<file path="src/rtl/alu_wb_buffer.sv">
// ALU result buffer: in-order circular FIFO feeding the writeback port.
// Optional ALU_WB_BYPASS_EN forwards a result straight through when empty.
module alu_wb_buffer #(
  parameter int unsigned XLEN          = 64,
  parameter int unsigned TRANS_ID_BITS = 3,
  parameter int unsigned DEPTH         = 4
) (
  input  logic                     clk_i,
  input  logic                     rst_ni,
  input  logic                     flush_i,
  input  logic                     alu_valid_i,
  input  logic [XLEN-1:0]          alu_result_i,
  input  logic [TRANS_ID_BITS-1:0] alu_trans_id_i,
  input  logic                     alu_branch_res_i,
  output logic                     alu_ready_o,
  output logic                     wb_valid_o,
  output logic [XLEN-1:0]          wb_result_o,
  output logic [TRANS_ID_BITS-1:0] wb_trans_id_o,
  output logic                     wb_branch_res_o,
  input  logic                     wb_ready_i,
  output logic [$clog2(DEPTH):0]   count_o,
  output logic                     overflow_o
);

  localparam int unsigned PW = $clog2(DEPTH);
  localparam int unsigned CW = PW + 1;

  typedef struct packed {
    logic [XLEN-1:0]          result;
    logic [TRANS_ID_BITS-1:0] trans_id;
    logic                     branch_res;
  } entry_t;

  entry_t          mem [DEPTH];
  entry_t          in_entry;
  entry_t          head;
  logic [PW-1:0]   rd_ptr;
  logic [PW-1:0]   wr_ptr;
  logic [CW-1:0]   count;
  logic            buf_valid;
  logic            bypass;
  logic            push;
  logic            pop;

  assign in_entry.result     = alu_result_i;
  assign in_entry.trans_id   = alu_trans_id_i;
  assign in_entry.branch_res = alu_branch_res_i;

  assign buf_valid   = (count != '0);
  assign alu_ready_o = (count != CW'(DEPTH));

`ifdef ALU_WB_BYPASS_EN
  assign bypass = !buf_valid & alu_valid_i
                & wb_ready_i & !flush_i;
`else
  assign bypass = 1'b0;
`endif

  // A bypassed result is consumed directly and never occupies a slot.
  assign push = alu_valid_i & alu_ready_o
              & !flush_i & !bypass;
  assign pop  = buf_valid & wb_ready_i & !flush_i;

  always_ff @(posedge clk_i) begin
    if (push) mem[wr_ptr] <= in_entry;
  end

  always_ff @(posedge clk_i or negedge rst_ni) begin
    if (!rst_ni) begin
      rd_ptr     <= '0;
      wr_ptr     <= '0;
      count      <= '0;
      overflow_o <= 1'b0;
    end else if (flush_i) begin
      rd_ptr     <= '0;
      wr_ptr     <= '0;
      count      <= '0;
      overflow_o <= 1'b0;
    end else begin
      if (push) wr_ptr <= wr_ptr + PW'(1);
      if (pop)  rd_ptr <= rd_ptr + PW'(1);
      count <= count + CW'(push) - CW'(pop);
      if (alu_valid_i & !alu_ready_o)
        overflow_o <= 1'b1;
    end
  end

  always_comb begin
    head = '0;
    unique case (1'b1)
      bypass:    head = in_entry;
      buf_valid: head = mem[rd_ptr];
      default:   head = '0;
    endcase
  end

  assign wb_valid_o      = buf_valid | bypass;
  assign wb_result_o     = head.result;
  assign wb_trans_id_o   = head.trans_id;
  assign wb_branch_res_o = head.branch_res;
  assign count_o         = count;

endmodule

</file>
<file path="config.mk">
export PLATFORM = ihp-sg13g2
export DESIGN_NAME = alu_wb_buffer
export DESIGN_NICKNAME = d
export VERILOG_FILES = /design/src/rtl/alu_wb_buffer.sv
export SDC_FILE = /design/constraint.sdc
export NUM_CORES = 1
export LEC_CHECK = 0
export ABC_AREA = 1
export BUFFER_PORTS_ARGS = -buffer_cell sg13g2_buf_2
export CELL_PAD_IN_SITES_DETAIL_PLACEMENT = 1
export CELL_PAD_IN_SITES_GLOBAL_PLACEMENT = 2
export CORE_AREA = 20 20 340 216
export CTS_CLUSTER_DIAMETER = 60
export DETAILED_ROUTE_END_ITERATION = 16
export DIE_AREA = 0 0 360 236
export GPL_TIMING_DRIVEN = 1
export PLACE_DENSITY = 0.89
export SKIP_CTS_REPAIR_TIMING = 1
export SLEW_MARGIN = 20
export SYNTH_ARGS = -nofsm -noshare
export SYNTH_HDL_FRONTEND = slang
export SYNTH_SLANG_ARGS = --single-unit
</file>
<file path="constraint.sdc">
create_clock -name clk_i -period 2.7 [get_ports clk_i]
set_input_delay 0.405 -clock clk_i [delete_from_list [all_inputs] [get_ports clk_i]]
set_output_delay 0.405 -clock clk_i [all_outputs]
set_load 0.1 [all_outputs]
</file>
==> Implementation_results.wiki, run 1 <==
{| class="wikitable"
! Metric !! Value
|-
| Outcome || finished, final reports clean
|-
| Cells along the critical path || buf_1 > buf_1 > buf_1 > nand2b_1 > nand3_1 > a21oi_1 > buf_2
|-
| Post-synth cell types || 21
|-
| Portion of netlist area occupied by mux cells || 0%
|-
| Int Pwr || 11.97 mW
|-
| RSZ-0062 raised after global routing || false
|-
| Routed len/inst || 25.79 µm
|-
| Path class of the lowest-slack min-delay path || reg2reg
|-
| Clock network power share || 23.2%
|-
| Setup crit end kind || output port
|-
| Number of optimization iterations in the first detailed-route pass || 4
|-
| Ant. Diodes || 0
|-
| Fill cell count || 4292
|-
| Synth top area cells || sg13g2_dfrbpq_1 56%, sg13g2_o21ai_1 13%, sg13g2_nand2_1 8.2%, sg13g2_a21oi_1 5.2%, sg13g2_nand2b_1 5.1%
|-
| Most frequent CP cell || sg13g2_buf_1
|-
| Worst IR Drop VDD || 7.806 mV
|-
| Finished Cell Area || 30030 µm²
|-
| Post-placement worst setup slack || 738.0 ps
|-
| Yosys warning total || 1
|-
| CP peak stage delay || 260 ps
|-
| CP arrival || 1820 ps
|-
| Number of nets in the layout || 2148
|-
| DRC errors left || 0
|-
| Share of total power in combinational logic || 27.0%
|-
| Reported leakage power || 1943 nW
|-
| # Taps || 0
|-
| Final core area utilization || 48.73%
|-
| Overall via count from detail_route || 11321
|-
| DRC marker count from the first detailed-route iteration || 378
|-
| Wire length of the first global-routing pass || 83330 µm
|-
| Post-Syn Instances || 1537
|-
| Required time of the critical path || 2300 ps
|-
| Post-synth top area share || 56.24%
|-
| Syn_area_per_cell || 15.87 µm²
|-
| Post-detailed-route via-to-cell ratio || 5.438
|-
| Global placer's final weighted congestion || 0.5196
|-
| Number of buffers added on ports || 146
|-
| Post-DP HPWL || 41470 µm
|-
| Net Sw Frac || 30.02%
|-
| Highest attainable clock frequency || 0.4504 GHz
|-
| Number of placed I/O pins || 147
|-
| Global-route congestion overflow total || 0
|-
| Antenna violations before repair || 0
|-
| Final period utilization || 82.23%
|-
| Worst setup path category || reg2out
|-
| Cell area after technology mapping || 24390 µm²
|-
| Initial Utilization || 39.58%
|-
| Clock tree from TritonCTS || done
|-
| Buffers plus inverters on the worst setup path || 4
|-
| Synthesized flop and latch total || 280
|-
| Drt total wl || 53690 µm
|-
| Num Clock Sinks || 280
|-
| Cell Area, Placed || 27780 µm²
|-
| Main combinational cell family by area after synthesis || compound AO/OA/AOI/OAI gates
|-
| Die outline area || 84960 µm²
|-
| Crit-path leading delay family || buffers and inverters
|-
| Share of the synthesized area in compound gates (AO/OA/AOI/OAI) || 17.93%
|-
| Vias in the first global route || 12307
|-
| Sum Neg Setup Slack || 0 ps
|-
| Crit start category || flop
|-
| Cell with the most instances after synthesis || sg13g2_o21ai_1
|-
| Syn-to-layout area delta || 23.13%
|-
| Path length in cells of the critical path || 7
|-
| Buffer cell driving the clock tree root || sg13g2_buf_16
|-
| Relative slew margins || 80.81%
|-
| P per Cell Area || 569.8 nW/µm²
|-
| Number of maximum-capacitance violations || 0
|-
| Cell Rows || 51
|-
| Standard cell core area || 61630 µm²
|-
| Tmin final || 2220 ps
|-
| CTS Buf Count || 45
|-
| Die Wd || 360 µm
|-
| Final number of max-transition violations || 0
|-
| R2r worst-path depth || 10
|-
| Highest fanout seen on the critical path || 8
|-
| Pin count of the biggest net entering global routing || 9
|-
| Pin slew with the least headroom to its limit || 481.2 ps
|-
| Net Sw Power || 5.139 mW
|-
| Most common library cells after synthesis || 343 x sg13g2_o21ai_1, 280 x sg13g2_dfrbpq_1, 277 x sg13g2_nand2_1
|-
| Combined global-route utilization of all metal layers || 8.184%
|-
| Register area share after synthesis || 56.24%
|-
| Hold Path Depth || 2
|-
| Number of max-fanout violations in the final report || 0
|-
| Maximum root-to-sink buffer count || 3
|-
| Slowest stage cell on the critical path || sg13g2_buf_1
|-
| Die extent in y || 236 µm
|-
| Number of levels in the clock H-tree || 3
|-
| Sequential Power Share || 49.9%
|-
| Setup Skew || 6.785 ps
|-
| Final hold viol count || 0
|-
| Skew-Pair Late Insertion Delay || 270 ps
|-
| Most used flip-flop cell after synthesis || sg13g2_dfrbpq_1
|-
| Final setup violation count || 0
|-
| Tot Pwr || 17.11 mW
|-
| Clock-pin slew on the worst setup and hold paths || 20 ps
|-
| Simple-gate share of the synthesized area || 16.97%
|-
| Slack of the critical path || 479.7 ps
|-
| Antenna viol nets, final || 0
|-
| Cell type with the highest aggregate area in the netlist || sg13g2_dfrbpq_1
|-
| Xor-xnor portion of the synthesized cell area || 0.05951%
|-
| Fraction of final layout cells sized beyond drive strength 1 || 10.52%
|}
## metal layers
layer / routed length [µm] / track usage (%)
Metal5: 9 / 0
Metal4: 261 / 0.02042
Metal3: 24500 / 13.85
Metal2: 28920 / 19.49
## placed cells by master, fill, tap and decap left out, drive strengths merged
master and n:
dfrbpq 280, inv 153, nor2b 6, a21oi 139, nand2 280, o21ai 343
tiehi 272, nor2 4, xnor2 1, nand3 77, nand2b 136, nor3 6
buf 385
## layout make-up
type	count	area (µm²)	area share, %
Clock buffer	49	2223	7.400
Clock inverter	5	32.66	0.1087
Inverter	148	809.2	2.694
Multi-Input combinational cell	992	8526	28.39
Sequential cell	280	13720	45.67
Tie cell	272	1974	6.573
Timing Repair Buffer	336	2752	9.164
## kinds of logic after synthesis
family / count (synthesis)
AOI/OAI and AO/OA: 482
xor gates and xnor gates: 1
buffers and inverters: 264
DFF: 280
other: 1
and+or+nand+nor: 509
## worst paths after layout
check / from / end / slack [ps]
worst max-delay path: rd_ptr[0] / wb_trans_id_o[1] / 480
worst min-delay path: mem[1][1] / mem[1][1] / 280
worst max register to register: count_o[0] / mem[1][48] / 1020
worst min register to register: mem[1][1] / mem[1][1] / 280
max in group asynchronous: rst_ni / wr_ptr[1] / 2280
min in group asynchronous: rst_ni / overflow_o / 400
## stage by stage
stage	std cells	hold slack, ps
finish	2082	283.7
global route	2082	259.4
CTS	2082	251.7
detailed placement	2028	279.3
global placement	2028	275.0
floorplan	1808	265.2
## power by group through the flow
stage / Combinational [mW] / Sequential (mW) / Clock, mW
6_report: 4.61 / 8.54 / 3.96
4_1_cts: 4.66 / 8.55 / 4.01
2_1_floorplan: 3.55 / 8.41 / 0
3_3_place_gp: 4.50 / 8.53 / 0
5_1_grt: 5.05 / 8.67 / 4.17
3_5_place_dp: 4.62 / 8.59 / 0
## flip-flops by register name, indices dropped and copies added, names as in the netlist
register    cells
mem           272
overflow_o      1
rd_ptr          2
count_o         3
wr_ptr          2
## worst reg2reg max path: cells and delay by family, from the launching register on
family                 cells  stage delay (ps)
DFF                        1              240
and+or+nand+nor            5              710
buffers and inverters      4              540
AOI/OAI and AO/OA          1               70
Note: power is estimated with default switching activity, not from simulation.
==> run 2, diff against run 1 <==
--- a/config.mk
+++ b/config.mk
@@ -9,12 +9,12 @@
 export BUFFER_PORTS_ARGS = -buffer_cell sg13g2_buf_2
 export CELL_PAD_IN_SITES_DETAIL_PLACEMENT = 1
 export CELL_PAD_IN_SITES_GLOBAL_PLACEMENT = 2
-export CORE_AREA = 20 20 340 216
+export CORE_AREA = 20 20 362 229
 export CTS_CLUSTER_DIAMETER = 60
 export DETAILED_ROUTE_END_ITERATION = 16
-export DIE_AREA = 0 0 360 236
+export DIE_AREA = 0 0 382 249
 export GPL_TIMING_DRIVEN = 1
-export PLACE_DENSITY = 0.89
+export PLACE_DENSITY = 0.83
 export SKIP_CTS_REPAIR_TIMING = 1
 export SLEW_MARGIN = 20
 export SYNTH_ARGS = -nofsm -noshare
==> constraint.sdc (replaced) <==
create_clock -name clk_i -period 1.9 [get_ports clk_i]
set_input_delay 0.285 -clock clk_i [delete_from_list [all_inputs] [get_ports clk_i]]
set_output_delay 0.285 -clock clk_i [all_outputs]
set_load 0.1 [all_outputs]
==> run 2 against run 1 <==
- final area is 9.4% higher
- clock skew is 2.3 ps higher
- clock-buffer cell count is 3 higher
- total power is 57% higher
- sequential power is 42% higher
- clock power is 47% higher
- sequential cell count stayed put
- largest power group unchanged
- highest routed layer is now Metal4
==> Implementation_results.wiki, run 2 (synthesis gave the netlist of run 1 again) <==
{| class="wikitable"
! Metric !! Value
|-
| Final number of max-transition violations || 0
|-
| Net Sw Power || 7.685 mW
|-
| Worst setup path category || reg2out
|-
| Post-placement worst setup slack || 223.1 ps
|-
| Most frequent cells in the layout || 343 x sg13g2_o21ai_1, 279 x sg13g2_dfrbpq_1, 277 x sg13g2_nand2_1, 272 x sg13g2_tiehi, 153 x sg13g2_buf_1
|-
| Relative slew margins || 88.83%
|-
| Combined global-route utilization of all metal layers || 7.428%
|-
| Required time of the critical path || 1620 ps
|-
| Highest attainable clock frequency || 0.5747 GHz
|-
| Number of placed I/O pins || 147
|-
| Reported leakage power || 2376 nW
|-
| Worst IR Drop VDD || 22.15 mV
|-
| CTS Buf Count || 46
|-
| Skew-Pair Late Insertion Delay || 270 ps
|-
| Initial Utilization || 34.96%
|-
| Number of buffers added on ports || 146
|-
| Number of cells after detailed placement || 2030
|-
| Buffer cell driving the clock tree root || sg13g2_buf_16
|-
| Standard cell core area || 69760 µm²
|-
| Tmin final || 1740 ps
|-
| Cell Area, Placed || 30400 µm²
|-
| Most common cell after layout, fill and taps aside || sg13g2_o21ai_1
|-
| Sequential Power Share || 45.2%
|-
| Routed len/inst || 26.06 µm
|-
| Number of flip-flops in the largest register || 272
|-
| Path class of the lowest-slack min-delay path || in2reg
|-
| # Taps || 0
|-
| Pin slew with the least headroom to its limit || 280.0 ps
|-
| Number of nets in the layout || 2151
|-
| Most frequent CP cell || sg13g2_buf_1
|-
| Wire length of the first global-routing pass || 85410 µm
|-
| Die outline area || 95120 µm²
|-
| Slack of the critical path || 159.9 ps
|-
| Setup Skew || 9.071 ps
|-
| Maximum root-to-sink buffer count || 3
|-
| Global-route congestion overflow total || 0
|-
| DRC errors left || 0
|-
| Int Pwr || 19.16 mW
|-
| Die Wd || 382 µm
|-
| Buffers plus inverters on the worst setup path || 6
|-
| Number of maximum-capacitance violations || 0
|-
| Global placer's final weighted congestion || 0.5023
|-
| Clock tree from TritonCTS || done
|-
| Fill cell count || 4719
|-
| Post-DP HPWL || 42290 µm
|-
| Number of levels in the clock H-tree || 3
|-
| Drt total wl || 54360 µm
|-
| Overall via count from detail_route || 11196
|-
| Final setup violation count || 0
|-
| Final period utilization || 91.58%
|-
| Cells along the critical path || inv_2 > buf_8 > buf_4 > buf_1 > buf_1 > o21ai_1 > a21oi_1 > buf_16
|-
| Vias in the first global route || 12454
|-
| Slowest stage cell on the critical path || sg13g2_dfrbpq_2
|-
| Post-detailed-route via-to-cell ratio || 5.367
|-
| DRC marker count from the first detailed-route iteration || 436
|-
| Antenna viol nets, final || 0
|-
| Number of max-fanout violations in the final report || 0
|-
| CP arrival || 1460 ps
|-
| CP peak stage delay || 220 ps
|-
| P per Cell Area || 816.9 nW/µm²
|-
| Final hold viol count || 0
|-
| Ant. Diodes || 0
|-
| Clock-pin slew on the worst setup and hold paths || 20 ps
|-
| Register containing the most flip-flops in the final layout || mem
|-
| Finished Cell Area || 32860 µm²
|-
| Fraction of final layout cells sized beyond drive strength 1 || 12.99%
|-
| Cell Rows || 54
|-
| Antenna violations before repair || 0
|-
| Die extent in y || 249 µm
|-
| RSZ-0062 raised after global routing || false
|-
| Net Sw Frac || 28.63%
|-
| Num Clock Sinks || 280
|-
| Pin count of the biggest net entering global routing || 9
|-
| Clock network power share || 21.6%
|-
| Share of total power in combinational logic || 33.1%
|-
| Highest fanout seen on the critical path || 8
|-
| Crit-path leading delay family || buffers and inverters
|-
| Count of placed standard cells in the final layout, fillers left out || 2086
|-
| Number of optimization iterations in the first detailed-route pass || 4
|-
| Syn-to-layout area delta || 34.72%
|-
| Crit start category || flop
|-
| Outcome || finished, final reports clean
|-
| Setup crit end kind || output port
|}
run 2: metrics by stage:
stage / setup TNS [ps] / hold WS [ps] / power (mW) / utilization [%]
after floorplan: -177.1 / 265.2 / 16.99 / -
after global placement: 0 / 274.6 / 20.83 / 43.58
after detailed placement: 0 / 279.3 / 21.05 / 43.58
after CTS: -876.8 / 145.7 / 26.95 / 46.93
after global routing: 0 / 144.9 / 27.99 / 47.11
final: 0 / 183.0 / 26.84 / 47.11
run 2: power by group through the flow:
stage / Sequential [mW] / Clock [mW] / Combinational, mW
6_report: 12.1 / 5.81 / 8.89
5_1_grt: 12.3 / 6.11 / 9.55
4_1_cts: 12.2 / 5.89 / 8.90
3_5_place_dp: 12.2 / 0 / 8.84
3_3_place_gp: 12.1 / 0 / 8.68
2_1_floorplan: 11.9 / 0 / 5.05
run 2: cell type report:
| cell class | instances | area [µm²] | share of cell area, % |
|---|---|---|---|
| Clock inverter | 4 | 23.59 | 0.07178 |
| Clock buffer | 52 | 2315 | 7.045 |
| Tie cell | 272 | 1974 | 6.007 |
| Sequential cell | 280 | 13720 | 41.75 |
| Timing Repair Buffer | 338 | 5387 | 16.39 |
| Inverter | 148 | 812.9 | 2.474 |
| Multi-Input combinational cell | 992 | 8629 | 26.26 |
run 2: final timing paths:
kind | start | endpoint | slack (ps) | cells after the start
min in group asynchronous | rst_ni | rd_ptr[0] | 280 | 1
worst min-delay path | flush_i | overflow_o | 180 | 2
worst max-delay path | rd_ptr[0] | wb_result_o[25] | 160 | 8
worst min register to register | mem[1][65] | mem[1][65] | 280 | 2
worst max register to register | count_o[1] | mem[3][45] | 420 | 10
max in group asynchronous | rst_ni | wr_ptr[0] | 1600 | 1
run 2: routing by layer:
| layer | wire length [µm] | GRT usage, % |
|---|---|---|
| Metal4 | 349 | 0.004488 |
| Metal2 | 29050 | 17.43 |
| Metal5 | 0 | 0 |
| Metal3 | 24970 | 12.76 |
==> run 3, diff against run 2 <==
--- a/config.mk
+++ b/config.mk
@@ -14,7 +14,7 @@
 export DETAILED_ROUTE_END_ITERATION = 16
 export DIE_AREA = 0 0 382 249
 export GPL_TIMING_DRIVEN = 1
-export PLACE_DENSITY = 0.83
+export PLACE_DENSITY_LB_ADDON = 0.1
 export SKIP_CTS_REPAIR_TIMING = 1
 export SLEW_MARGIN = 20
 export SYNTH_ARGS = -nofsm -noshare
==> constraint.sdc (replaced) <==
create_clock -name clk_i -period 1.5 [get_ports clk_i]
set_input_delay 0.225 -clock clk_i [delete_from_list [all_inputs] [get_ports clk_i]]
set_output_delay 0.225 -clock clk_i [all_outputs]
set_load 0.1 [all_outputs]
==> run 3 against run 2 <==
- sequential cell count unchanged
- critical path type unchanged
- global-route usage grew 0.096 points
- die area unchanged
- total power rose by 31%
- hold slack got worse by 64 ps
- setup slack got worse by 120 ps
- routed wire length grew 2.6%
- final area rose by 5.5%
- critical path depth up 1
- non-clock buffer count grew 21
==> Implementation_results.wiki, run 3 (synthesis gave the netlist of run 1 again) <==
{| class="wikitable"
! Metric !! Value
|-
| Hold Startpoint || flush_i
|-
| Reported leakage power || 2306 nW
|-
| Number of flip-flops in the largest register || 272
|-
| Required time of the critical path || 1270 ps
|-
| Buffers plus inverters on the worst setup path || 6
|-
| Number of placed I/O pins || 147
|-
| Most frequent CP cell || sg13g2_buf_16
|-
| Die outline area || 95120 µm²
|-
| Most common cell after layout, fill and taps aside || sg13g2_o21ai_1
|-
| Path class of the lowest-slack min-delay path || in2reg
|-
| R2r setup slk || 160 ps
|-
| Number of optimization iterations in the first detailed-route pass || 4
|-
| Combined global-route utilization of all metal layers || 7.523%
|-
| Worst r2r dst || mem[2][7]
|-
| Post-detailed-route via-to-cell ratio || 5.300
|-
| Tmin final || 1465 ps
|-
| Metal4 layer wire length in the routed design || 127 µm
|-
| Crit-path leading delay family || buffers and inverters
|-
| Number of nets in the layout || 2174
|-
| Vias in the first global route || 12426
|-
| CP arrival || 1240 ps
|-
| Highest fanout seen on the critical path || 8
|-
| Highest attainable clock frequency || 0.6826 GHz
|-
| Global-route congestion overflow total || 0
|-
| Most frequent cells in the layout || 343 x sg13g2_o21ai_1, 277 x sg13g2_nand2_1, 275 x sg13g2_dfrbpq_1, 272 x sg13g2_tiehi, 148 x sg13g2_inv_1
|-
| Die Wd || 382 µm
|-
| Pin slew with the least headroom to its limit || 222.1 ps
|-
| Ant. Diodes || 0
|-
| CP peak stage delay || 220 ps
|-
| Buffer cell driving the clock tree root || sg13g2_buf_16
|-
| Final setup violation count || 0
|-
| Initial Utilization || 34.96%
|-
| Origin of the critical flop-to-flop path || count_o[0]
|-
| DRC errors left || 0
|-
| P per Cell Area || 1013 nW/µm²
|-
| Routed length on Metal2 || 28980 µm
|-
| Worst IR Drop VDD || 26.55 mV
|-
| Overall via count from detail_route || 11205
|-
| Uppermost metal layer occupied by signal nets || Metal5
|-
| Count of placed standard cells in the final layout, fillers left out || 2114
|-
| Number of cells after detailed placement || 2048
|-
| Hold Path Depth || 2
|-
| Final period utilization || 97.67%
|-
| Number of levels in the clock H-tree || 3
|-
| Pin count of the biggest net entering global routing || 9
|-
| Final hold viol count || 0
|-
| Slowest stage cell on the critical path || sg13g2_dfrbpq_2
|-
| Die extent in y || 249 µm
|-
| Global placer's final weighted congestion || 0.5032
|-
| Worst hold endpoint || overflow_o
|-
| Tot Pwr || 35.10 mW
|-
| Syn-to-layout area delta || 42.13%
|-
| Fraction of final layout cells sized beyond drive strength 1 || 21.62%
|-
| # Taps || 0
|-
| Final number of max-transition violations || 0
|-
| Metal3 routed WL || 26680 µm
|-
| Outcome || finished, final reports clean
|-
| Number of maximum-capacitance violations || 0
|-
| RSZ-0062 raised after global routing || true
|-
| Register containing the most flip-flops in the final layout || mem
|-
| Setup crit end kind || output port
|-
| Maximum root-to-sink buffer count || 3
|-
| Cells along the critical path || inv_4 > buf_16 > buf_16 > buf_16 > buf_8 > a21oi_1 > o21ai_1 > a21oi_2 > buf_16
|-
| Clock tree from TritonCTS || done
|-
| Relative slew margins || 91.14%
|-
| Drt total wl || 55790 µm
|-
| Num Clock Sinks || 280
|-
| Antenna viol nets, final || 0
|-
| Routed len/inst || 26.39 µm
|-
| Wire length of the first global-routing pass || 85050 µm
|-
| DRC marker count from the first detailed-route iteration || 375
|-
| Number of max-fanout violations in the final report || 0
|-
| Skew-Pair Late Insertion Delay || 270 ps
|-
| CTS Buf Count || 48
|-
| Sum Neg Setup Slack || 0 ps
|-
| Cell Rows || 54
|-
| R2r worst-path depth || 10
|-
| Setup Skew || 6.204 ps
|-
| Crit start category || flop
|-
| Antenna violations before repair || 0
|-
| Number of buffers added on ports || 146
|-
| Clock-pin slew on the worst setup and hold paths || 20 ps
|-
| Post-DP HPWL || 43030 µm
|-
| Standard cell core area || 69760 µm²
|-
| Worst setup path category || reg2out
|}
==> run 3: cell count changes in the layout (fill, tap and decap cells not counted), sizes merged <==
cell,change
inv,+7
buf,+21
==> run 3: layer usage <==
metal   up-vias  track usage [%]
Metal5        -                0
Metal2     5067            16.94
Metal1     6108                -
Metal4        2                0
Metal3       28            13.48
==> run 3: how the worst max path moves through the flow <==
stage                          from               to  depth (start not counted)
final                     rd_ptr[0]  wb_result_o[36]                          9
after global routing      rd_ptr[0]  wb_result_o[37]                          7
after detailed placement  rd_ptr[0]  wb_result_o[51]                          8
after floorplan           rd_ptr[0]  wb_result_o[27]                          8
after CTS                 rd_ptr[0]  wb_result_o[51]                          8
after global placement    rd_ptr[0]  wb_result_o[51]                          8
==> run 3: per-stage QoR <==
| stage | area [µm²] | hold slack [ps] | setup slack, ps | utilization (%) |
|---|---|---|---|---|
| after CTS | 33370 | 56.08 | -240.9 | 47.84 |
| after global routing | 34670 | 66.02 | -86.90 | 49.69 |
| after detailed placement | 30980 | 278.9 | 93.87 | 44.41 |
| after floorplan | 26510 | 265.2 | -54.49 | - |
| final | 34670 | 119.5 | 34.95 | 49.69 |
| after global placement | 30970 | 275.9 | 100.1 | 44.40 |
==> run 3: cell type report <==
| cell class | count | area (µm²) |
|---|---|---|
| multi-input combinational | 992 | 9081 |
| timing repair buffer | 359 | 6673 |
| sequential | 280 | 13730 |
| fill | 4602 | 35090 |
| clock buffer | 52 | 2315 |
| tie | 272 | 1974 |
| inverter | 148 | 818.3 |
| clock inverter | 11 | 78.02 |
==> run 3: power breakdown <==
group / internal, mW / switching [mW] / total [mW]
Combinational: 5.66 / 6.63 / 12.3
Sequential: 14.3 / 1.00 / 15.3
Clock: 4.98 / 2.49 / 7.47
Total: 25.0 / 10.1 / 35.1
